Note: the PDK is modified. The flow below ran on ASAP7 with modified .lib files, in which the cells' delays, pin capacitances and power were randomly rescaled. The results are therefore not those of the original ASAP7. The other PDK files (.lef, .gds, wire RC) are unchanged.

`src/rtl/mv_job_sequencer.sv`:
```
`timescale 1ns/1ps
// Sequences one motion-estimation job through the SAE engine: reset pulse, byte
// streaming into s_data, fixed compute wait, then capture into a valid/ready result register.
module mv_job_sequencer #(
    parameter int BLK_BYTES   = 16,
    parameter int WIN_BYTES   = 64,
    parameter int RST_CYCLES  = 2,
    parameter int COMP_CYCLES = 64
) (
    input  logic       wb_clk_i,
    input  logic       wb_rst_i,
    input  logic       start,
    input  logic       abort,
    input  logic [7:0] in_data,
    input  logic       in_valid,
    output logic       in_ready,
    output logic       eng_rst,
    output logic [7:0] eng_s_data,
    input  logic [9:0] eng_min_sae,
    input  logic [2:0] eng_mv_x,
    input  logic [2:0] eng_mv_y,
    output logic       res_valid,
    input  logic       res_ready,
    output logic [9:0] res_sae,
    output logic [2:0] res_mv_x,
    output logic [2:0] res_mv_y,
    output logic       busy,
    output logic       err_underrun,
    output logic [7:0] job_cnt
);

    localparam int TOTAL_BYTES = BLK_BYTES + WIN_BYTES;
    localparam int MAX_A       = (TOTAL_BYTES > COMP_CYCLES) ? TOTAL_BYTES : COMP_CYCLES;
    localparam int MAX_CNT     = (MAX_A > RST_CYCLES) ? MAX_A : RST_CYCLES;
    localparam int CNT_W       = $clog2(MAX_CNT + 1);

    localparam logic [CNT_W-1:0] RST_LAST  = CNT_W'(RST_CYCLES - 1);
    localparam logic [CNT_W-1:0] BYTE_LAST = CNT_W'(TOTAL_BYTES - 1);
    localparam logic [CNT_W-1:0] COMP_LAST = CNT_W'(COMP_CYCLES - 1);
    localparam logic [CNT_W-1:0] CNT_ONE   = CNT_W'(1);

    typedef enum logic [2:0] {
        IDLE,
        ERST,
        LOAD,
        COMP,
        WOUT
    } state_t;

    state_t           state;
    logic [CNT_W-1:0] cnt;
    logic             comp_last;
    logic             capture;

    // A capture may reuse the result slot in the same cycle the consumer drains it.
    assign comp_last = (state == COMP) && (cnt == COMP_LAST);
    assign capture   = !abort && (!res_valid || res_ready) && (comp_last || state == WOUT);

    always_ff @(posedge wb_clk_i) begin
        if (wb_rst_i) begin
            state        <= IDLE;
            cnt          <= '0;
            eng_rst      <= 1'b1;
            in_ready     <= 1'b0;
            eng_s_data   <= '0;
            res_valid    <= 1'b0;
            res_sae      <= '0;
            res_mv_x     <= '0;
            res_mv_y     <= '0;
            busy         <= 1'b0;
            err_underrun <= 1'b0;
            job_cnt      <= '0;
        end else begin
            if (res_valid && res_ready) begin
                res_valid <= 1'b0;
            end

            if (abort && state != IDLE) begin
                state      <= IDLE;
                cnt        <= '0;
                eng_rst    <= 1'b1;
                in_ready   <= 1'b0;
                eng_s_data <= '0;
                busy       <= 1'b0;
            end else begin
                case (state)
                    IDLE: begin
                        if (start && !abort) begin
                            state        <= ERST;
                            cnt          <= '0;
                            busy         <= 1'b1;
                            err_underrun <= 1'b0;
                        end
                    end
                    ERST: begin
                        if (cnt == RST_LAST) begin
                            state    <= LOAD;
                            cnt      <= '0;
                            eng_rst  <= 1'b0;
                            in_ready <= 1'b1;
                        end else begin
                            cnt <= cnt + CNT_ONE;
                        end
                    end
                    LOAD: begin
                        // The engine cannot stall, so a missing byte kills the job.
                        if (!in_valid) begin
                            state        <= IDLE;
                            cnt          <= '0;
                            err_underrun <= 1'b1;
                            eng_s_data   <= '0;
                            eng_rst      <= 1'b1;
                            in_ready     <= 1'b0;
                            busy         <= 1'b0;
                        end else begin
                            eng_s_data <= in_data;
                            if (cnt == BYTE_LAST) begin
                                state    <= COMP;
                                cnt      <= '0;
                                in_ready <= 1'b0;
                            end else begin
                                cnt <= cnt + CNT_ONE;
                            end
                        end
                    end
                    COMP: begin
                        eng_s_data <= '0;
                        if (comp_last) begin
                            state <= WOUT;
                            cnt   <= '0;
                        end else begin
                            cnt <= cnt + CNT_ONE;
                        end
                    end
                    WOUT: ;
                    default: state <= IDLE;
                endcase

                if (capture) begin
                    res_valid <= 1'b1;
                    res_sae   <= eng_min_sae;
                    res_mv_x  <= eng_mv_x;
                    res_mv_y  <= eng_mv_y;
                    job_cnt   <= job_cnt + 8'd1;
                    state     <= IDLE;
                    eng_rst   <= 1'b1;
                    busy      <= 1'b0;
                end
            end
        end
    end

endmodule

```
`config.mk`:
```
export PLATFORM = asap7
export DESIGN_NAME = mv_job_sequencer
export DESIGN_NICKNAME = d
export VERILOG_FILES = /design/src/rtl/mv_job_sequencer.sv
export SDC_FILE = /design/constraint.sdc
export NUM_CORES = 1
export LEC_CHECK = 0
export CAP_MARGIN = 40
export CELL_PAD_IN_SITES_DETAIL_PLACEMENT = 1
export CELL_PAD_IN_SITES_GLOBAL_PLACEMENT = 1
export CORE_UTILIZATION = 51
export CORNER = TC
export DETAILED_ROUTE_END_ITERATION = 16
export DONT_BUFFER_PORTS = 1
export GPL_TIMING_DRIVEN = 0
export HOLD_SLACK_MARGIN = 8.0
export PLACE_DENSITY = 0.95
export SLEW_MARGIN = 20
export SYNTH_ARGS = -nofsm -noshare
export SYNTH_HDL_FRONTEND = slang
export SYNTH_SLANG_ARGS = --single-unit
export TC_NLDM_LIB_FILES = /design/modified/asap7sc7p5t_AO_RVT_TT_nldm_211120.lib /design/modified/asap7sc7p5t_INVBUF_RVT_TT_nldm_220122.lib /design/modified/asap7sc7p5t_OA_RVT_TT_nldm_211120.lib /design/modified/asap7sc7p5t_SIMPLE_RVT_TT_nldm_211120.lib /design/modified/asap7sc7p5t_SEQ_RVT_TT_nldm_220123.lib
```
`constraint.sdc`:
```
# times in ps, capacitances in fF
create_clock -name wb_clk_i -period 840 [get_ports wb_clk_i]
set_input_delay 42 -clock wb_clk_i [delete_from_list [all_inputs] [get_ports wb_clk_i]]
set_output_delay 42 -clock wb_clk_i [all_outputs]
set_load 5 [all_outputs]
```
`asap7_excerpts/config.mk`:
```
# Some lines of asap7/config.mk
# A value set with ?= is a default, which the design's own settings replace.
export DONT_USE_CELLS          = *x1p*_ASAP7* *xp*_ASAP7*
export DONT_USE_CELLS          += SDF* ICG*
export IO_PLACER_H             ?= M4
export IO_PLACER_V             ?= M5
export PLACE_DENSITY ?= 0.60
export MIN_ROUTING_LAYER       ?= M2
export MIN_CLK_ROUTING_LAYER   ?= M4
export MAX_ROUTING_LAYER       ?= M7
```
`asap7_excerpts/tech.lef`:
```
# Some lines of asap7/lef/asap7_tech_1x_201209.lef
LAYER M1
  TYPE ROUTING ;
  DIRECTION VERTICAL ;
  PITCH 0.036 ;
  WIDTH 0.018 ;
END M1
LAYER M2
  TYPE ROUTING ;
  DIRECTION HORIZONTAL ;
  WIDTH 0.018 ;
  PITCH 0.045 0.036 ;
END M2
LAYER M3
  TYPE ROUTING ;
  DIRECTION VERTICAL ;
  PITCH 0.036 ;
  WIDTH 0.018 ;
END M3
LAYER M4
  TYPE ROUTING ;
  DIRECTION HORIZONTAL ;
  PITCH 0.048 ;
  WIDTH 0.024 ;
END M4
LAYER M5
  TYPE ROUTING ;
  DIRECTION VERTICAL ;
  PITCH 0.048 ;
  WIDTH 0.024 ;
END M5
LAYER M6
  TYPE ROUTING ;
  DIRECTION HORIZONTAL ;
  PITCH 0.064 ;
  WIDTH 0.032 ;
END M6
LAYER M7
  TYPE ROUTING ;
  DIRECTION VERTICAL ;
  PITCH 0.064 ;
  WIDTH 0.032 ;
  TYPE ROUTING ;
  DIRECTION VERTICAL ;
END M7
# Some lines of asap7/lef/asap7sc7p5t_28_R_1x_220121a.lef
SITE asap7sc7p5t
  CLASS CORE ;
  SIZE 0.054 BY 0.270 ;
END asap7sc7p5t
```
`asap7_excerpts/setRC.tcl`:
```
# Some lines of asap7/setRC.tcl
# Resistance in kohm and capacitance in fF, per um of wire. Final timing uses extracted values instead.
set_layer_rc -layer M2 -resistance 4.62311E-02 -capacitance 1.84542E-01
set_layer_rc -layer M3 -resistance 3.63251E-02 -capacitance 1.53955E-01
set_layer_rc -layer M4 -resistance 2.03083E-02 -capacitance 1.89434E-01
set_layer_rc -layer M5 -resistance 1.93005E-02 -capacitance 1.71593E-01
set_layer_rc -layer M6 -resistance 1.18619E-02 -capacitance 1.76146E-01
set_layer_rc -layer M7 -resistance 1.25311E-02 -capacitance 1.47030E-01
set_wire_rc -signal -resistance 3.23151E-02 -capacitance 1.73323E-01
set_wire_rc -clock -resistance 5.13971E-02 -capacitance 1.44549E-01
```
`asap7_excerpts/modified/cells.lib`:
```
/* Modified .lib (not the original ASAP7 values) */
/* An excerpt, not the whole library; the values are the modified ones that the flow read. Cells:
   for some kinds of gate, the type with the most total area after synthesis of run 1. It also
   covers part of the worst setup path after layout of run 1. Delay tables are given for some arcs
   of that path, cut to the rows and columns near its slews and loads. The other tables are samples,
   cut to their first index points. All files have the units and conditions of the first. Other
   cells, attributes and tables are omitted. */
/* /design/modified/asap7sc7p5t_AO_RVT_TT_nldm_211120.lib (modified) */
library (asap7sc7p5t_AO_RVT_TT_nldm_211120) {
  delay_model : table_lookup;
  capacitive_load_unit (1,ff);
  leakage_power_unit : "1pW";
  time_unit : "1ps";
  voltage_unit : "1V";
  nom_voltage : 0.7;
  lu_table_template (delay_template_7x7_x1) {
    variable_1 : input_net_transition;
    variable_2 : total_output_net_capacitance;
  }
  cell (AO22x1_ASAP7_75t_R) {
    area : 0.13122;
    leakage_power () {
      value : 63.6115;
    }
    pin (Y) {
      direction : output;
      function : "(A1 * A2) + (B1 * B2)";
      max_capacitance : 46.08;
      timing () {
        related_pin : "A1";
        timing_sense : positive_unate;
        timing_type : combinational;
        cell_rise (delay_template_7x7_x1) {
          index_1 ("5, 10");
          index_2 ("0.72, 1.44");
          values ( \
            "24.4553, 28.6315", \
            "25.833, 30.0061" \
          );
        }
      }
    }
    pin (A1) {
      direction : input;
      capacitance : 0.384485;
      rise_capacitance : 0.384485;
      fall_capacitance : 0.383918;
    }
    pin (A2) {
      direction : input;
      capacitance : 0.420833;
      rise_capacitance : 0.416387;
      fall_capacitance : 0.420833;
    }
    pin (B1) {
      direction : input;
      capacitance : 0.40884;
      rise_capacitance : 0.40884;
      fall_capacitance : 0.403337;
    }
    pin (B2) {
      direction : input;
      capacitance : 0.436145;
      rise_capacitance : 0.436145;
      fall_capacitance : 0.435936;
    }
  }
}
/* /design/modified/asap7sc7p5t_INVBUF_RVT_TT_nldm_220122.lib (modified) */
library (asap7sc7p5t_INVBUF_RVT_TT_nldm_211120) {
  lu_table_template (delay_template_7x7_x1) {
    variable_1 : input_net_transition;
    variable_2 : total_output_net_capacitance;
  }
  cell (BUFx2_ASAP7_75t_R) {
    area : 0.0729;
    leakage_power () {
      value : 107.777;
    }
    pin (Y) {
      direction : output;
      function : "A";
      max_capacitance : 92.16;
      timing () {
        related_pin : "A";
        timing_sense : positive_unate;
        timing_type : combinational;
        cell_rise (delay_template_7x7_x1) {
          index_1 ("5, 10, 20, 40");
          index_2 ("1.44, 2.88");
          values ( \
            "30.1648, 36.0707", \
            "33.3312, 39.113", \
            "39.0856, 44.9064", \
            "48.6272, 54.6304" \
          );
        }
      }
    }
    pin (A) {
      direction : input;
      capacitance : 0.619764;
      rise_capacitance : 0.619764;
      fall_capacitance : 0.619707;
    }
  }
  cell (BUFx3_ASAP7_75t_R) {
    area : 0.08748;
    pin (Y) {
      direction : output;
      function : "A";
      max_capacitance : 92.16;
      timing () {
        related_pin : "A";
        timing_sense : positive_unate;
        timing_type : combinational;
        cell_fall (delay_template_7x7_x1) {
          index_1 ("40, 80, 160");
          index_2 ("2.88, 5.76, 11.52, 23.04");
          values ( \
            "53.7814, 60.5755, 72.3629, 94.4793", \
            "69.1814, 76.3719, 88.5625, 110.896", \
            "90.4182, 98.205, 110.866, 133.551" \
          );
        }
      }
    }
    pin (A) {
      direction : input;
      capacitance : 0.730324;
      rise_capacitance : 0.730324;
      fall_capacitance : 0.730297;
    }
  }
  cell (INVx1_ASAP7_75t_R) {
    area : 0.04374;
    leakage_power () {
      value : 38.8807;
    }
    pin (Y) {
      direction : output;
      function : "!A";
      max_capacitance : 46.08;
      timing () {
        related_pin : "A";
        timing_sense : negative_unate;
        timing_type : combinational;
        cell_rise (delay_template_7x7_x1) {
          index_1 ("5, 10");
          index_2 ("0.72, 1.44, 2.88");
          values ( \
            "8.42672, 12.0063, 19.0021", \
            "10.6132, 14.1714, 21.1217" \
          );
        }
      }
    }
    pin (A) {
      direction : input;
      capacitance : 0.557935;
      rise_capacitance : 0.557935;
      fall_capacitance : 0.557682;
    }
  }
}
/* /design/modified/asap7sc7p5t_OA_RVT_TT_nldm_211120.lib (modified) */
library (asap7sc7p5t_OA_RVT_TT_nldm_211120) {
  lu_table_template (delay_template_7x7_x1) {
    variable_1 : input_net_transition;
    variable_2 : total_output_net_capacitance;
  }
  power_lut_template (power_template_7x7_x1) {
    variable_1 : input_transition_time;
    variable_2 : total_output_net_capacitance;
  }
  cell (OA211x2_ASAP7_75t_R) {
    area : 0.11664;
    leakage_power () {
      value : 114.081;
    }
    pin (Y) {
      direction : output;
      function : "(A1 * B * C) + (A2 * B * C)";
      max_capacitance : 92.16;
      internal_power () {
        related_pin : "C";
        when : "(!A1 * A2 * B)";
        rise_power (power_template_7x7_x1) {
          index_1 ("5, 10");
          index_2 ("1.44, 2.88, 5.76");
          values ( \
            "0.160557, 0.165831, 0.172569", \
            "0.158875, 0.164268, 0.171469" \
          );
        }
      }
    }
    pin (A1) {
      direction : input;
      capacitance : 0.502735;
      rise_capacitance : 0.497617;
      fall_capacitance : 0.502735;
    }
    pin (A2) {
      direction : input;
      capacitance : 0.532415;
      rise_capacitance : 0.532151;
      fall_capacitance : 0.532415;
    }
    pin (B) {
      direction : input;
      capacitance : 0.405626;
      rise_capacitance : 0.405626;
      fall_capacitance : 0.399175;
    }
    pin (C) {
      direction : input;
      capacitance : 0.416588;
      rise_capacitance : 0.416588;
      fall_capacitance : 0.407732;
    }
  }
  cell (OA21x2_ASAP7_75t_R) {
    area : 0.10206;
    pin (Y) {
      direction : output;
      function : "(A1 * B) + (A2 * B)";
      max_capacitance : 92.16;
      timing () {
        related_pin : "A1";
        timing_sense : positive_unate;
        timing_type : combinational;
        cell_fall (delay_template_7x7_x1) {
          index_1 ("40, 80");
          index_2 ("2.88, 5.76");
          values ( \
            "54.6755, 63.5326", \
            "65.5141, 74.6701" \
          );
        }
      }
    }
    pin (A1) {
      direction : input;
      capacitance : 0.571325;
      rise_capacitance : 0.563559;
      fall_capacitance : 0.571325;
    }
    pin (A2) {
      direction : input;
      capacitance : 0.602438;
      rise_capacitance : 0.601442;
      fall_capacitance : 0.602438;
    }
    pin (B) {
      direction : input;
      capacitance : 0.589834;
      rise_capacitance : 0.589834;
      fall_capacitance : 0.582064;
    }
  }
}
/* /design/modified/asap7sc7p5t_SIMPLE_RVT_TT_nldm_211120.lib (modified) */
library (asap7sc7p5t_SIMPLE_RVT_TT_nldm_211120) {
  lu_table_template (delay_template_7x7_x1) {
    variable_1 : input_net_transition;
    variable_2 : total_output_net_capacitance;
  }
  power_lut_template (power_template_7x7_x1) {
    variable_1 : input_transition_time;
    variable_2 : total_output_net_capacitance;
  }
  cell (AND2x2_ASAP7_75t_R) {
    area : 0.08748;
    leakage_power () {
      value : 68.9016;
    }
    pin (Y) {
      direction : output;
      function : "(A * B)";
      max_capacitance : 92.16;
      timing () {
        related_pin : "A";
        timing_sense : positive_unate;
        timing_type : combinational;
        cell_rise (delay_template_7x7_x1) {
          index_1 ("5, 10");
          index_2 ("1.44, 2.88, 5.76");
          values ( \
            "36.8886, 43.6908, 55.5091", \
            "39.188, 45.9698, 57.8335" \
          );
        }
      }
    }
    pin (A) {
      direction : input;
      capacitance : 0.550992;
      rise_capacitance : 0.550992;
      fall_capacitance : 0.535917;
    }
    pin (B) {
      direction : input;
      capacitance : 0.600007;
      rise_capacitance : 0.599668;
      fall_capacitance : 0.600007;
    }
  }
  cell (NAND2x1_ASAP7_75t_R) {
    area : 0.08748;
    leakage_power () {
      value : 62.9525;
    }
    pin (Y) {
      direction : output;
      function : "(!A) + (!B)";
      max_capacitance : 46.08;
      timing () {
        related_pin : "A";
        timing_sense : negative_unate;
        timing_type : combinational;
        cell_rise (delay_template_7x7_x1) {
          index_1 ("5, 10, 20");
          index_2 ("0.72, 1.44");
          values ( \
            "14.0091, 18.0108", \
            "16.3249, 20.4579", \
            "21.2634, 25.3186" \
          );
        }
      }
      internal_power () {
        related_pin : "B";
        rise_power (power_template_7x7_x1) {
          index_1 ("5, 10, 20");
          index_2 ("0.72, 1.44, 2.88");
          values ( \
            "0.124093, 0.129029, 0.133027", \
            "0.119211, 0.123078, 0.127552", \
            "0.114381, 0.117324, 0.121782" \
          );
        }
      }
    }
    pin (A) {
      direction : input;
      capacitance : 0.960478;
      rise_capacitance : 0.960478;
      fall_capacitance : 0.925352;
    }
    pin (B) {
      direction : input;
      capacitance : 0.960621;
      rise_capacitance : 0.959178;
      fall_capacitance : 0.960621;
    }
  }
  cell (NOR2x1_ASAP7_75t_R) {
    area : 0.08748;
    leakage_power () {
      value : 44.3139;
    }
    pin (Y) {
      direction : output;
      function : "(!A * !B)";
      max_capacitance : 46.08;
      timing () {
        related_pin : "B";
        timing_sense : negative_unate;
        timing_type : combinational;
        cell_rise (delay_template_7x7_x1) {
          index_1 ("5, 10, 20");
          index_2 ("0.72, 1.44, 2.88");
          values ( \
            "9.45292, 12.8373, 19.3979", \
            "11.1705, 14.6388, 21.1283", \
            "14.1196, 18.199, 24.8665" \
          );
        }
      }
    }
    pin (A) {
      direction : input;
      capacitance : 1.13154;
      rise_capacitance : 1.08903;
      fall_capacitance : 1.13154;
    }
    pin (B) {
      direction : input;
      capacitance : 1.14941;
      rise_capacitance : 1.14941;
      fall_capacitance : 1.14662;
    }
  }
  cell (OR3x1_ASAP7_75t_R) {
    area : 0.08748;
    leakage_power () {
      value : 70.1384;
    }
    pin (Y) {
      direction : output;
      function : "(A) + (B) + (C)";
      max_capacitance : 46.08;
      timing () {
        related_pin : "C";
        timing_sense : positive_unate;
        timing_type : combinational;
        cell_fall (delay_template_7x7_x1) {
          index_1 ("40, 80");
          index_2 ("2.88, 5.76");
          values ( \
            "68.8885, 84.8024", \
            "77.6335, 93.8238" \
          );
        }
      }
    }
    pin (A) {
      direction : input;
      capacitance : 0.526443;
      rise_capacitance : 0.526443;
      fall_capacitance : 0.524577;
    }
    pin (B) {
      direction : input;
      capacitance : 0.492225;
      rise_capacitance : 0.482151;
      fall_capacitance : 0.492225;
    }
    pin (C) {
      direction : input;
      capacitance : 0.49248;
      rise_capacitance : 0.481466;
      fall_capacitance : 0.49248;
    }
  }
  cell (OR5x1_ASAP7_75t_R) {
    area : 0.11664;
    pin (Y) {
      direction : output;
      function : "(A) + (B) + (C) + (D) + (E)";
      max_capacitance : 46.08;
      timing () {
        related_pin : "C";
        timing_sense : positive_unate;
        timing_type : combinational;
        cell_fall (delay_template_7x7_x1) {
          index_1 ("40, 80");
          index_2 ("1.44, 2.88, 5.76, 11.52");
          values ( \
            "84.6044, 95.8498, 114.24, 146.07", \
            "94.7103, 106.295, 124.883, 156.967" \
          );
        }
      }
    }
    pin (A) {
      direction : input;
      capacitance : 0.459828;
      rise_capacitance : 0.459828;
      fall_capacitance : 0.458614;
    }
    pin (B) {
      direction : input;
      capacitance : 0.418004;
      rise_capacitance : 0.407759;
      fall_capacitance : 0.418004;
    }
    pin (C) {
      direction : input;
      capacitance : 0.416525;
      rise_capacitance : 0.405987;
      fall_capacitance : 0.416525;
    }
    pin (D) {
      direction : input;
      capacitance : 0.417086;
      rise_capacitance : 0.406766;
      fall_capacitance : 0.417086;
    }
    pin (E) {
      direction : input;
      capacitance : 0.45029;
      rise_capacitance : 0.439223;
      fall_capacitance : 0.45029;
    }
  }
  cell (XNOR2x2_ASAP7_75t_R) {
    area : 0.16038;
    leakage_power () {
      value : 146.653;
    }
    pin (Y) {
      direction : output;
      function : "(A * B) + (!A * !B)";
      max_capacitance : 92.16;
      timing () {
        related_pin : "A";
        timing_sense : positive_unate;
        timing_type : combinational;
        when : "B";
        cell_rise (delay_template_7x7_x1) {
          index_1 ("5, 10, 20");
          index_2 ("1.44, 2.88");
          values ( \
            "24.1316, 28.2042", \
            "25.404, 29.476", \
            "27.8814, 31.9399" \
          );
        }
      }
    }
    pin (A) {
      direction : input;
      capacitance : 1.07965;
      rise_capacitance : 1.07492;
      fall_capacitance : 1.07965;
    }
    pin (B) {
      direction : input;
      capacitance : 1.04379;
      rise_capacitance : 1.04379;
      fall_capacitance : 0.927705;
    }
  }
}
/* /design/modified/asap7sc7p5t_SEQ_RVT_TT_nldm_220123.lib (modified) */
library (asap7sc7p5t_SEQ_RVT_TT_nldm_220123) {
  lu_table_template (delay_template_7x7) {
    variable_1 : input_net_transition;
    variable_2 : total_output_net_capacitance;
  }
  power_lut_template (passive_power_template_7x1) {
    variable_1 : input_transition_time;
  }
  cell (DFFHQNx1_ASAP7_75t_R) {
    area : 0.2916;
    leakage_power () {
      value : 110.274;
    }
    pin (QN) {
      direction : output;
      function : "IQN";
      max_capacitance : 46.08;
      timing () {
        related_pin : "CLK";
        timing_sense : non_unate;
        timing_type : rising_edge;
        cell_fall (delay_template_7x7) {
          index_1 ("20, 40, 80, 160");
          index_2 ("5.76, 11.52, 23.04");
          values ( \
            "80.9671, 102.839, 143.292", \
            "86.9348, 108.823, 149.265", \
            "95.1485, 117.027, 157.469", \
            "106.206, 128.101, 168.558" \
          );
        }
      }
    }
    pin (CLK) {
      direction : input;
      capacitance : 0.436757;
      rise_capacitance : 0.43651;
      fall_capacitance : 0.436757;
      internal_power () {
        when : "(!D * !QN)";
        fall_power (passive_power_template_7x1) {
          index_1 ("5, 10");
          values ( \
            "0.372994, 0.370763" \
          );
        }
      }
    }
    pin (D) {
      direction : input;
      capacitance : 0.514116;
      rise_capacitance : 0.514116;
      fall_capacitance : 0.51125;
    }
    ff (IQN,IQNN) {
      clocked_on : "CLK";
      next_state : "!D";
    }
  }
}
```
The following results are with the modified .lib, not the original.
# Use of the excerpt's cells after synthesis of run 1

Cells by type:

| cell                          | count | total area (sq um) |
|---|---|---|
| DFFHQNx1                      | 47    | 13.705 |
| OA211x2                       | 25    | 2.916 |
| NAND2x1                       | 28    | 2.449 |
| INVx1                         | 46    | 2.012 |
| OR3x1                         | 14    | 1.225 |
| AO22x1                        | 9     | 1.181 |
| AND2x2                        | 13    | 1.137 |
| NOR2x1                        | 7     | 0.612 |
| BUFx2                         | 8     | 0.583 |
| OA21x2                        | 5     | 0.510 |
| OR5x1                         | 2     | 0.233 |
| BUFx3                         | 2     | 0.175 |
| XNOR2x2                       | 1     | 0.160 |
| types not in the excerpt (15) | 52    | 5.774 |
| total                         | 259   | 32.674 |

# Cell delays on the worst setup path of the routed design of run 1

Extracted parasitics: loads include the wires, and delays are computed at the effective capacitance, not at the whole load.

Path kind: register -> register
Clock arrival at the launching flip-flop: 107.2 ps

Arc by arc:

| cell     | arc       | edges        | wire delay to the input (ps) | input slew (ps) | load (fF) | cell delay (ps) | output arrival (ps) |
|---|---|---|---|---|---|---|---|
| DFFHQNx1 | CLK -> QN | rise -> fall | 0.0                          | 74.5            | 6.27      | 95.5            | 202.8 |
| OR5x1    | C -> Y    | fall -> fall | 0.9                          | 62.0            | 4.33      | 110.6           | 314.2 |
| OR3x1    | C -> Y    | fall -> fall | 0.6                          | 68.0            | 3.50      | 78.3            | 393.1 |
| OA21x2   | A1 -> Y   | fall -> fall | 0.5                          | 49.9            | 5.68      | 65.6            | 459.2 |
| BUFx3    | A -> Y    | fall -> fall | 0.4                          | 40.9            | 10.39     | 69.7            | 529.3 |
| OA21x2   | B -> Y    | fall -> fall | 1.0                          | 52.7            | 0.65      | 44.8            | 575.2 |
| BUFx2    | A -> Y    | fall -> fall | 0.0                          | 14.0            | 1.28      | 37.4            | 612.6 |
| NOR2x1   | B -> Y    | fall -> rise | 0.1                          | 16.0            | 0.77      | 13.2            | 625.9 |
| BUFx2    | A -> Y    | rise -> rise | 0.1                          | 15.8            | 0.76      | 33.9            | 659.8 |

Arrival time: 659.9 ps
Required time: 934.2 ps
Slack: 274.3 ps

The following results are with the modified .lib, not the original.
==> results of run 1 <==
## worst max path at each step
stage | startpoint | endpoint | slack [ps]
finish | cnt[2] | res_valid | 274
global route | cnt[2] | res_valid | 265
CTS | cnt[2] | res_valid | 279
detailed placement | cnt[2] | eng_rst | 328
global placement | cnt[2] | eng_rst | 331
floorplan | cnt[2] | eng_rst | 372
## sequential cells by signal (all words and copies together), names as in the netlist
signal and count:
in_ready 1, res_sae 10, state 3, busy 1, res_mv_y 3, eng_s_data 8, cnt 7, job_cnt 8
err_underrun 1, res_valid 1, eng_rst 1, res_mv_x 3
## per-layer routing
layer  part of all wire, %  vias to the layer above  GRT usage [%]
M2                      35                     1384           20.5
M6                       0                        0              0
M1                       -                     1007              -
M7                       0                        -              0
M3                      52                      161           21.9
M4                     7.2                       48           3.12
M5                     5.1                        0           3.56
## cell usage after synthesis (all sizes together)
| master | instances | area share (%) |
|---|---|---|
| AND2 | 13 | 3.5 |
| AND3 | 11 | 2.9 |
| AND4 | 2 | 0.62 |
| AO21 | 8 | 2.1 |
| AO22 | 9 | 3.6 |
| AO221 | 2 | 0.89 |
| AO222 | 1 | 0.54 |
| AO32 | 1 | 0.36 |
| AOI21 | 7 | 2.5 |
| AOI211 | 2 | 1.1 |
| AOI22 | 1 | 0.45 |
| AOI221 | 1 | 0.62 |
| BUF | 11 | 2.8 |
| DFFHQN | 47 | 42 |
| INV | 46 | 6.2 |
| NAND2 | 28 | 7.5 |
| NAND3 | 1 | 0.49 |
| NOR2 | 7 | 1.9 |
| OA21 | 5 | 1.6 |
| OA211 | 25 | 8.9 |
| OAI21 | 8 | 2.9 |
| OR2 | 3 | 0.80 |
| OR3 | 14 | 3.7 |
| OR4 | 3 | 0.94 |
| OR5 | 2 | 0.71 |
| XNOR2 | 1 | 0.49 |
## repair_timing
| action | in CTS | in global routing |
|---|---|---|
| endpoints found under the hold margin | 34 | 0 |
| hold buffers | 57 | 0 |
| setup buffers | 0 | 0 |
## power groups by stage
stage	logic [uW]	clock network, uW	registers (uW)
after global placement	48.0	0	52.8
final	53.2	26.9	51.0
after floorplan	43.3	0	52.4
after global routing	55.4	28.7	51.4
after CTS	52.3	26.8	50.9
after detailed placement	49.3	0	52.9
## area by class of cell
cell class	count	share of cell area, %
inverters	46	5.14
well taps	58	4.32
clock buffers	6	1.30
plain buffers	11	2.31
clock inverters	2	0.335
flip-flops and latches	47	35.0
repair buffers	57	10.6
multi-input cells	155	41.0
## cells by family (layout without fill, tap and decap cells)
kind of cell	count (synthesis)	in the layout	synth area share, %
and+or+nand+nor	84	84	23.1
AOI/OAI and AO/OA	70	70	25.5
buffers and inverters	57	122	8.92
DFF	47	47	41.9
xor gates and xnor gates	1	1	0.491
## tightest hold or removal path: cells and delay by family
| family | cells | cell delay, ps |
|---|---|---|
| buffers and inverters | 3 | 95 |
| AO/OA/AOI/OAI | 1 | 13 |
## through the flow
stage	total power [uW]	area, um2	cells	utilization (%)
4_1_cts	130	39.2	382	63.0
5_1_grt	136	39.2	382	63.0
6_report	131	39.2	382	63.0
2_1_floorplan	95.8	32.7	259	-
3_5_place_dp	102	34.4	317	55.3
3_3_place_gp	101	34.4	317	55.3
==> impl_results.md, run 1 <==
- Num rows: 29
- Num ports: between 60 and 70
- Critical path's top delay family: simple AND/OR/NAND/NOR gates
- Synth Instances: 259
- Worst Max-Slew Pin Slew: approximately 110 ps
- PortBufs: 0
- Reg-to-reg endpoint: res_valid
- WL/cell: ~2.1 um
- Net Switching: ~60 uW
- Max_slew headroom: 65.9%
- Root buf cell: BUFx2
- P_int: just over 70 uW
- Combinational share of power: 40.6%
- Die Wd: between 10 and 15 um
- Syn Nets: 289
- Max Cap Viol: 0
- CP max-delay cell: OR5x1
- Reg2reg path depth: 8
- CP Depth: 8
- DR pass1 iterations: 4
- TritonCTS clock tree: built
- Routed wl M4: approximately 58 um
- DR vias: 2600
- Cell-by-cell trace of the critical path: OR5x1 > OR3x1 > OA21x2 > BUFx3 > OA21x2 > BUFx2 > NOR2x1 > BUFx2
- Hold Slack: between 15 and 20 ps
- M2 WL: 285 um
- Worst Hold Launch: wb_rst_i
- Synthesis Warnings: 1
- CTS Buffer Depth: 2
- Setup Skew: a little over 10 ps
- Critical path class: flip-flop to flip-flop
- Dpl hpwl: approximately 510 um
- Largest net degree at the start of global routing: 15
- M3 wire length: between 400 and 500 um
- Post-route ant nets: 0
- Tot GR Track Use: just over 10%
- Post-synthesis cell area: approximately 33 um2
- Area Growth Syn to Fin: 19.9%
- Post-CTS Resized: 0
- R2r setup slk: approximately 270 ps
- Worst vdd ir: between 0.0008 and 0.0009 V
- Max Clk Rate: approximately 1800 MHz
- Pre-CTS WS: about 330 ps
- Skew-Pair Late Insertion Delay: 108 ps
- Sequential power share: ~39%
- Final GP Congestion: 0.494
- Unrepaired setup endpoints after global routing: false
- Avg Cell Area, Syn: ~0.13 um2
- Static Leak: between 0.02 and 0.025 uW
- Critical path's largest stage delay: 111 ps
- Min Tclk post-route: about 570 ps
- H-tree depth: 2
- Reg-to-reg startpoint: cnt[2]
- Grt ovf: 0
- Vias per cell: a little under 7
- Reg area: ~14 um2
- Fillers: about 490
- ANT cells: 0
- Hold Crit Depth: 4
- DRT iter0 DRCs: 78
- #FFs+latches synth: 47
- Status: finished, final reports clean
- Register area share after synthesis: 41.9%
- Required @ worst endpoint: approximately 930 ps
- Die area: 100 um2
- Share of cells above drive strength 1: roughly 38%
- Cell variety after synth: 28
- Crit Path Max Fanout: 10
- Layout Nets: approximately 350
- Area occupied by multi-input gates: approximately 16 um2
- Clk pwr share: between 20% and 30%
- Total CTS buffers: 5
- Number of global-route vias before repair: around 2600
- Number of remaining DRC errors: 0
- Clk sinks: 47
- CP Launch Type: flip-flop
- Worst setup margin: 274 ps
- Worst Hold End: job_cnt[7]
- Count of pins over their slew limit: 0
- Floorplan core area: 62.2 um2
- Clock transition at path regs: 75 ps
- CP bufs+invs: 3
- Sw Share: 45.1%
- Worst Setup End Kind: flip-flop
- Most frequent cells in the layout: BUFx2, INVx1, DFFHQNx1
- Worst path arrival time: approximately 660 ps
- Final Hold Viols: 0
- First-pass GRT wire length: ~1.3 mm
- Total wire length: roughly 800 um
- Fin crit share: roughly two thirds
- Hold Path Class: primary input to flip-flop
- Pwr Density: 3350 mW/mm2
- Final setup vio count: 0
- Most common cell after layout, fill and taps aside: BUFx2
- Starting Density: roughly 53%
- Setup TNS: 0 ps
- Die Height: 10.0 um
Note: power is estimated with default switching activity, not from simulation.
==> run 2: changes to the inputs <==
Settings changed: CORE_UTILIZATION 51 to 43, PLACE_DENSITY 0.95 to 0.88.
Clock period 840 ps to 490 ps, I/O delays scaled along.
The following results are with the modified .lib, not the original.
==> run 2 against run 1 <==
Effect of this change:
- combinational power grew 86%
- sequential power grew 71%
- clock-buffer cell count shrank 1
- design area grew 8.6%
- clock skew grew 0.96 ps
- worst setup slack lost 270 ps
- clock power grew 75%
- via count grew 7.0%
- critical path depth shrank 2
- wire length grew 6.0%
- power grew 78%
==> impl_results.md, run 2 (synthesis gave the netlist of run 1 again) <==
- Max reg flops: 10 (unchanged)
- Critical path class: flip-flop to flip-flop
- Cell Count, Final, Fillers Out: 425 (+11%)
- Root buf cell: BUFx2
- Required @ worst endpoint: 585 ps (-349 ps)
- Clk sinks: 47 (unchanged)
- Setup crit start: cnt[1]
- Die area: 115 um2 (+15%)
- Reg2reg path depth: 6 (-2)
- Die Wd: 10.7 um (+7.1%)
- Sequential power share: 37.5% (-1.4 points)
- Skew-Pair Late Insertion Delay: 110 ps (+2 ps)
- Fin crit share: 98.2% (+31 points)
- Most frequent cells in the layout: BUFx2, INVx1, DFFHQNx1
- Dpl hpwl: 510 um (+0.67%)
- Pwr Density: 5480 mW/mm2 (+64%)
- Top reg by flops: res_sae
- DRT iter0 DRCs: 56 (-28%)
- Worst vdd ir: 0.00142 V (+76%)
- TritonCTS clock tree: built
- Max Clk Rate: 2080 MHz (+18%)
- Number of remaining DRC errors: 0 (unchanged)
- GRT M3 Usage: 19.8% (-2.1 points)
- Crit path to: job_cnt[1]
- WL/cell: 2.01 um (-4.8%)
- Max Cap Viol: 0 (unchanged)
- Final setup vio count: 0 (unchanged)
- Reg area: 13.7 um2 (+0.21%)
- Post-route ant nets: 0 (unchanged)
- Final GP Congestion: 0.514 (+4.0%)
- Num ports: 67 (unchanged)
- Area occupied by multi-input gates: 16.1 um2 (unchanged)
- R2r setup slk: 9 ps (-266 ps)
- Max_slew headroom: 67.1% (+1.2 points)
- Sw Share: 45.5% (+0.40 points)
- CTS Buffer Depth: 2 (unchanged)
- Worst path arrival time: 576 ps (-84 ps)
- # placed instances: 321 (+1.3%)
- Tot GR Track Use: 9.18% (-1.0 points)
- Grt ovf: 0 (unchanged)
- Min Tclk post-route: 481 ps (-84.5 ps)
- H-tree depth: 2 (unchanged)
- First-pass GRT wire length: 1.32 mm (+3.4%)
- Status: finished, final reports clean
- Setup Skew: 11.2 ps (+0.964 ps)
- Clk pwr share: 20.2% (-0.3 points)
- PortBufs: 0 (unchanged)
- Hold Slack: 12.6 ps (-2.86 ps)
- Reg-to-reg startpoint: cnt[1]
- Crit Path Max Fanout: 10 (unchanged)
- Biggest registers after layout: res_sae x10, eng_s_data x8, job_cnt x8
- Layout Nets: 392 (+11%)
- Net Switching: 106 uW (+79%)
- Combinational share of power: 42.3% (+1.7 points)
- Share of cells above drive strength 1: 45.5% (+7.5 points)
- Final total power: 233 uW (+78%)
- Fillers: 563 (+15%)
- Final Hold Viols: 0 (unchanged)
- Num rows: 31 (+6.9%)
- Largest net degree at the start of global routing: 17 (+2)
- Floorplan core area: 72.3 um2 (+16%)
- Total wire length: 853 um (+6.0%)
- Die Height: 10.7 um (+7.1%)
- Vias per cell: 6.54 (-3.9%)
- P_int: 127 uW (+76%)
- Most common cell after layout, fill and taps aside: BUFx2
- Starting Density: 45.2% (-7.4 points)
- Setup TNS: 0 ps (unchanged)
- Count of pins over their slew limit: 0 (unchanged)
- Hold Path Class: primary input to flip-flop
- Worst Max-Slew Pin Slew: 105 ps (-3.76 ps)
- Clock transition at path regs: 76 ps (about the same)
- Worst Setup End Kind: flip-flop
- Number of global-route vias before repair: 2710 (+4.0%)
- ANT cells: 0 (unchanged)
- DR vias: 2781 (+7.0%)
- Total CTS buffers: 5 (unchanged)
- Reg-to-reg endpoint: job_cnt[1]
- GR Util M4: 2.88% (-0.24 points)
- CP Launch Type: flip-flop
- Static Leak: 0.0253 uW (+8.3%)
- DR pass1 iterations: 4 (unchanged)
- Area Growth Syn to Fin: 30.2%
- GRT busiest layer: M3
- M2 Usage GRT: 19.2% (-1.3 points)
-- run 2: changes by cell type in the layout (fill, tap and decap cells not counted), sizes merged --
cell	delta
BUF	+38
CKINVDC	+1
-- run 2: power groups by stage --
stage          clock network [uW]  logic (uW)  registers (uW)
6_report                     47.1        98.7            87.4
5_1_grt                      50.7         104            87.9
4_1_cts                      48.2        94.3            87.6
3_5_place_dp                    0        84.4            90.8
3_3_place_gp                    0        83.1            90.5
2_1_floorplan                   0        74.3            89.9
-- run 2: cell type report --
type / instances / area share, %
Inverter: 46 / 4.73
Timing Repair Buffer: 96 / 16.8
Tap cell: 62 / 4.25
Clock inverter: 3 / 1.13
Sequential cell: 47 / 32.3
Clock buffer: 5 / 0.857
Multi-Input combinational cell: 155 / 37.7
Buffer: 11 / 2.19
-- run 2: how the worst min path moves through the flow --
stage	startpoint	to	slack (ps)	depth (start not counted)
final	in_valid	in_ready	13	4
after global routing	abort	job_cnt[5]	10	4
after CTS	in_valid	in_ready	11	4
after detailed placement	wb_rst_i	job_cnt[7]	20	1
after global placement	wb_rst_i	job_cnt[7]	20	1
after floorplan	wb_rst_i	job_cnt[7]	19	1
-- run 2: stage by stage --
stage                     utilization, %  area [um2]  setup WS, ps
final                               58.8        42.5          8.82
after global routing                58.8        42.5        -0.572
after CTS                           57.8        41.8          2.71
after detailed placement            47.7        34.5         -24.6
after global placement              47.7        34.5         -24.0
after floorplan                        -        32.7          21.8
-- run 2: what timing repair did --
item / CTS / global route
endpoints found under the setup margin: 29 / 12
pin swaps: 1 / 0
gates resized for setup: 2 / 1
endpoints found under the hold margin: 42 / 0
hold buffers: 86 / 0
setup buffers: 2 / 8
-- run 2: critical path: stages, from the launching register on --
cell      delay, ps
DFFHQNx1         87
OR5x1            89
OR3x1            71
OA21x2           67
BUFx3            73
OAI21x1          28
OA211x2          48
-- run 2: per-layer routing --
| layer | vias to the layer above | wire length (um) | share of wire, % |
|---|---|---|---|
| M1 | 1085 | - | - |
| M2 | 1495 | 313 | 37 |
| M3 | 162 | 431 | 51 |
| M4 | 39 | 77 | 9.0 |
| M5 | 0 | 31 | 3.6 |
| M6 | 0 | 0 | 0 |
| M7 | - | 0 | 0 |
==> run 3: changes to the inputs <==
Settings changed: BUFFER_PORTS_ARGS set to -buffer_cell BUFx2_ASAP7_75t_R, CORE_MARGIN set to 1.2, CORE_UTILIZATION 43 to 37, DONT_BUFFER_PORTS 1 to not set.
The following results are with the modified .lib, not the original.
==> run 3 against run 2 <==
Effect of this change:
- cell count is 9.4% higher
- sequential share of layout area is 2.0 points lower
- worst hold slack better by 6.5 ps
- wire length is 2.7% lower
- largest power group unchanged
- utilization is 6.0 points lower
- global-route usage is 1.9 points lower
- clock-buffer cell count stayed put
==> impl_results.md, run 3 (synthesis gave the netlist of run 1 again) <==
- Status: finished, final reports clean
- Final GP Congestion: 0.547 (+6.4%)
- Most frequent cells in the layout: BUFx2, INVx1, DFFHQNx1
- Static Leak: 0.0289 uW (+14%)
- Tot GR Track Use: 7.28% (-1.9 points)
- Pwr Density: 5210 mW/mm2 (-4.9%)
- Worst setup margin: 8.28 ps (-0.541 ps)
- First-pass GRT wire length: 1.31 mm (-1.1%)
- Routed wl M4: 54 um (-30%)
- Dpl hpwl: 559 um (+9.6%)
- Floorplan core area: 85.8 um2 (+19%)
- Count of pins over their slew limit: 0 (unchanged)
- H-tree depth: 2 (unchanged)
- Number of remaining DRC errors: 0 (unchanged)
- Share of cells above drive strength 1: 50.1% (+4.7 points)
- DR vias: 2823 (+1.5%)
- Fillers: 661 (+17%)
- P_int: 128 uW (+0.93%)
- Starting Density: 38.1% (-7.1 points)
- Number of global-route vias before repair: 2789 (+2.9%)
- Min Tclk post-route: 482 ps (+0.541 ps)
- Hold Crit Depth: 5 (+1)
- Setup Skew: 14.5 ps (+3.27 ps)
- WL/cell: 1.78 um (-11%)
- PortBufs: 66 (+66)
- Skew-Pair Late Insertion Delay: 114 ps (+4 ps)
- Clock transition at path regs: 83 ps (+7 ps)
- Num rows: 34 (+9.7%)
- M2 Usage GRT: 15.8% (-3.3 points)
- Layout Nets: 426 (+8.7%)
- GRT busiest layer: M2
- DR pass1 iterations: 4 (unchanged)
- CTS Buffer Depth: 2 (unchanged)
- # placed instances: 393 (+22%)
- Cell area after layout: 45.3 um2 (+6.4%)
- Die area: 139 um2 (+21%)
- Unrepaired setup endpoints after global routing: false
- Largest net degree at the start of global routing: 18 (+1)
- DRT iter0 DRCs: 60 (+7.1%)
- Combinational share of power: 42.0% (-0.3 points)
- Total CTS buffers: 5 (unchanged)
- Net Switching: 108 uW (+1.5%)
- TritonCTS clock tree: built
- Max Clk Rate: 2080 MHz (-0.11%)
- Area Growth Syn to Fin: 38.6%
- Num ports: 67 (unchanged)
- Crit Path Max Fanout: 10 (unchanged)
- Worst path arrival time: 575 ps (about the same)
- Die Height: 11.8 um (+10%)
- Area occupied by multi-input gates: 16.1 um2 (unchanged)
- Most common cell after layout, fill and taps aside: BUFx2
- Top reg by flops: res_sae
- GR Util M4: 1.91% (-0.98 points)
- Final setup vio count: 0 (unchanged)
- Final core utilization: 52.8% (-6.0 points)
- Max Cap Viol: 0 (unchanged)
- Sequential power share: 36.8% (-0.7 points)
- Grt ovf: 0 (unchanged)
- Total wire length: 830 um (-2.7%)
- Final Hold Viols: 0 (unchanged)
- Reg area: 13.7 um2 (unchanged)
- Die Wd: 11.8 um (+10%)
- Worst Setup End Kind: flip-flop
- Worst vdd ir: 0.00162 V (+14%)
- Vias per cell: 6.07 (-7.2%)
- Hold Path Class: primary input to flip-flop
- Fin crit share: 98.3% (+0.11 points)
- Root buf cell: BUFx2
- Reg2reg path depth: 6 (unchanged)
- Pre-CTS WS: -23.5 ps (+1.04 ps)
- Clk pwr share: 21.1% (+0.9 points)
- Biggest registers after layout: res_sae x10, eng_s_data x8, job_cnt x8
- CP Launch Type: flip-flop
- Post-place instance area: 39.5 um2 (+14%)
- M3 wire length: 409 um (-5.1%)
- Setup TNS: 0 ps (unchanged)
- Required @ worst endpoint: 583 ps (-2 ps)
- R2r setup slk: 8 ps (about the same)
- ANT cells: 0 (unchanged)
- Clk sinks: 47 (unchanged)
- M2 WL: 334 um (+6.7%)
- GRT M3 Usage: 15.2% (-4.6 points)
- Post-route ant nets: 0 (unchanged)
- Max_slew headroom: 67.2% (+0.11 points)
- Max reg flops: 10 (unchanged)
- Sw Share: 45.6% (+0.14 points)
- Worst Max-Slew Pin Slew: 105 ps (-0.354 ps)
- Critical path class: flip-flop to flip-flop
- Cell Count, Final, Fillers Out: 465 (+9.4%)
[run 3: path summary, 6_finish.rpt]
kind / start / endpoint
setup / recovery: cnt[2] / eng_rst
setup reg to reg: cnt[2] / eng_rst
hold reg to reg: job_cnt[5] / job_cnt[5]
hold / removal: res_ready / res_valid
[run 3: worst max-delay path: stages, from the launching register on]
cell and delay [ps]:
DFFHQNx2 90, OR5x1 79, OR3x1 72, OA21x2 68, BUFx4f 65, NAND2x1 49, AO221x1 38
[run 3: final cells by class]
class	count	area share [%]
timing repair buffer	130	21.2
tap	68	4.38
clock buffer	5	0.805
inverter	46	4.44
clock inverter	3	1.22
multi-input combinational	155	35.5
sequential	47	30.3
buffer	11	2.13
[run 3: metrics by stage]
step / hold WS (ps) / total power (uW)
after floorplan: 19.3 / 164
after global placement: 58.1 / 179
after detailed placement: 58.2 / 180
after CTS: 15.5 / 235
after global routing: 16.1 / 246
final: 19.2 / 236
[run 3: routing by layer]
layer,part of all wire (%),vias up
M1,-,1153
M2,40,1502
M3,49,128
M4,6.5,40
M5,4.0,0
M6,0,0
M7,0,-
[run 3: what timing repair did]
item | CTS | global route
setup buffers | 1 | 8
resized for setup | 3 | 1
setup endpoints to repair | 29 | 10
hold buffers | 55 | 0
hold endpoints to repair | 32 | 0
pin swaps | 1 | 0
[run 3: power by group through the flow]
stage | Combinational, uW | Clock, uW | Sequential, uW
after floorplan | 74.3 | 0 | 89.9
after global placement | 88.3 | 0 | 90.6
after detailed placement | 89.5 | 0 | 90.8
after CTS | 96.0 | 50.8 | 87.9
after global routing | 104 | 53.8 | 87.8
final | 99.2 | 49.8 | 86.9
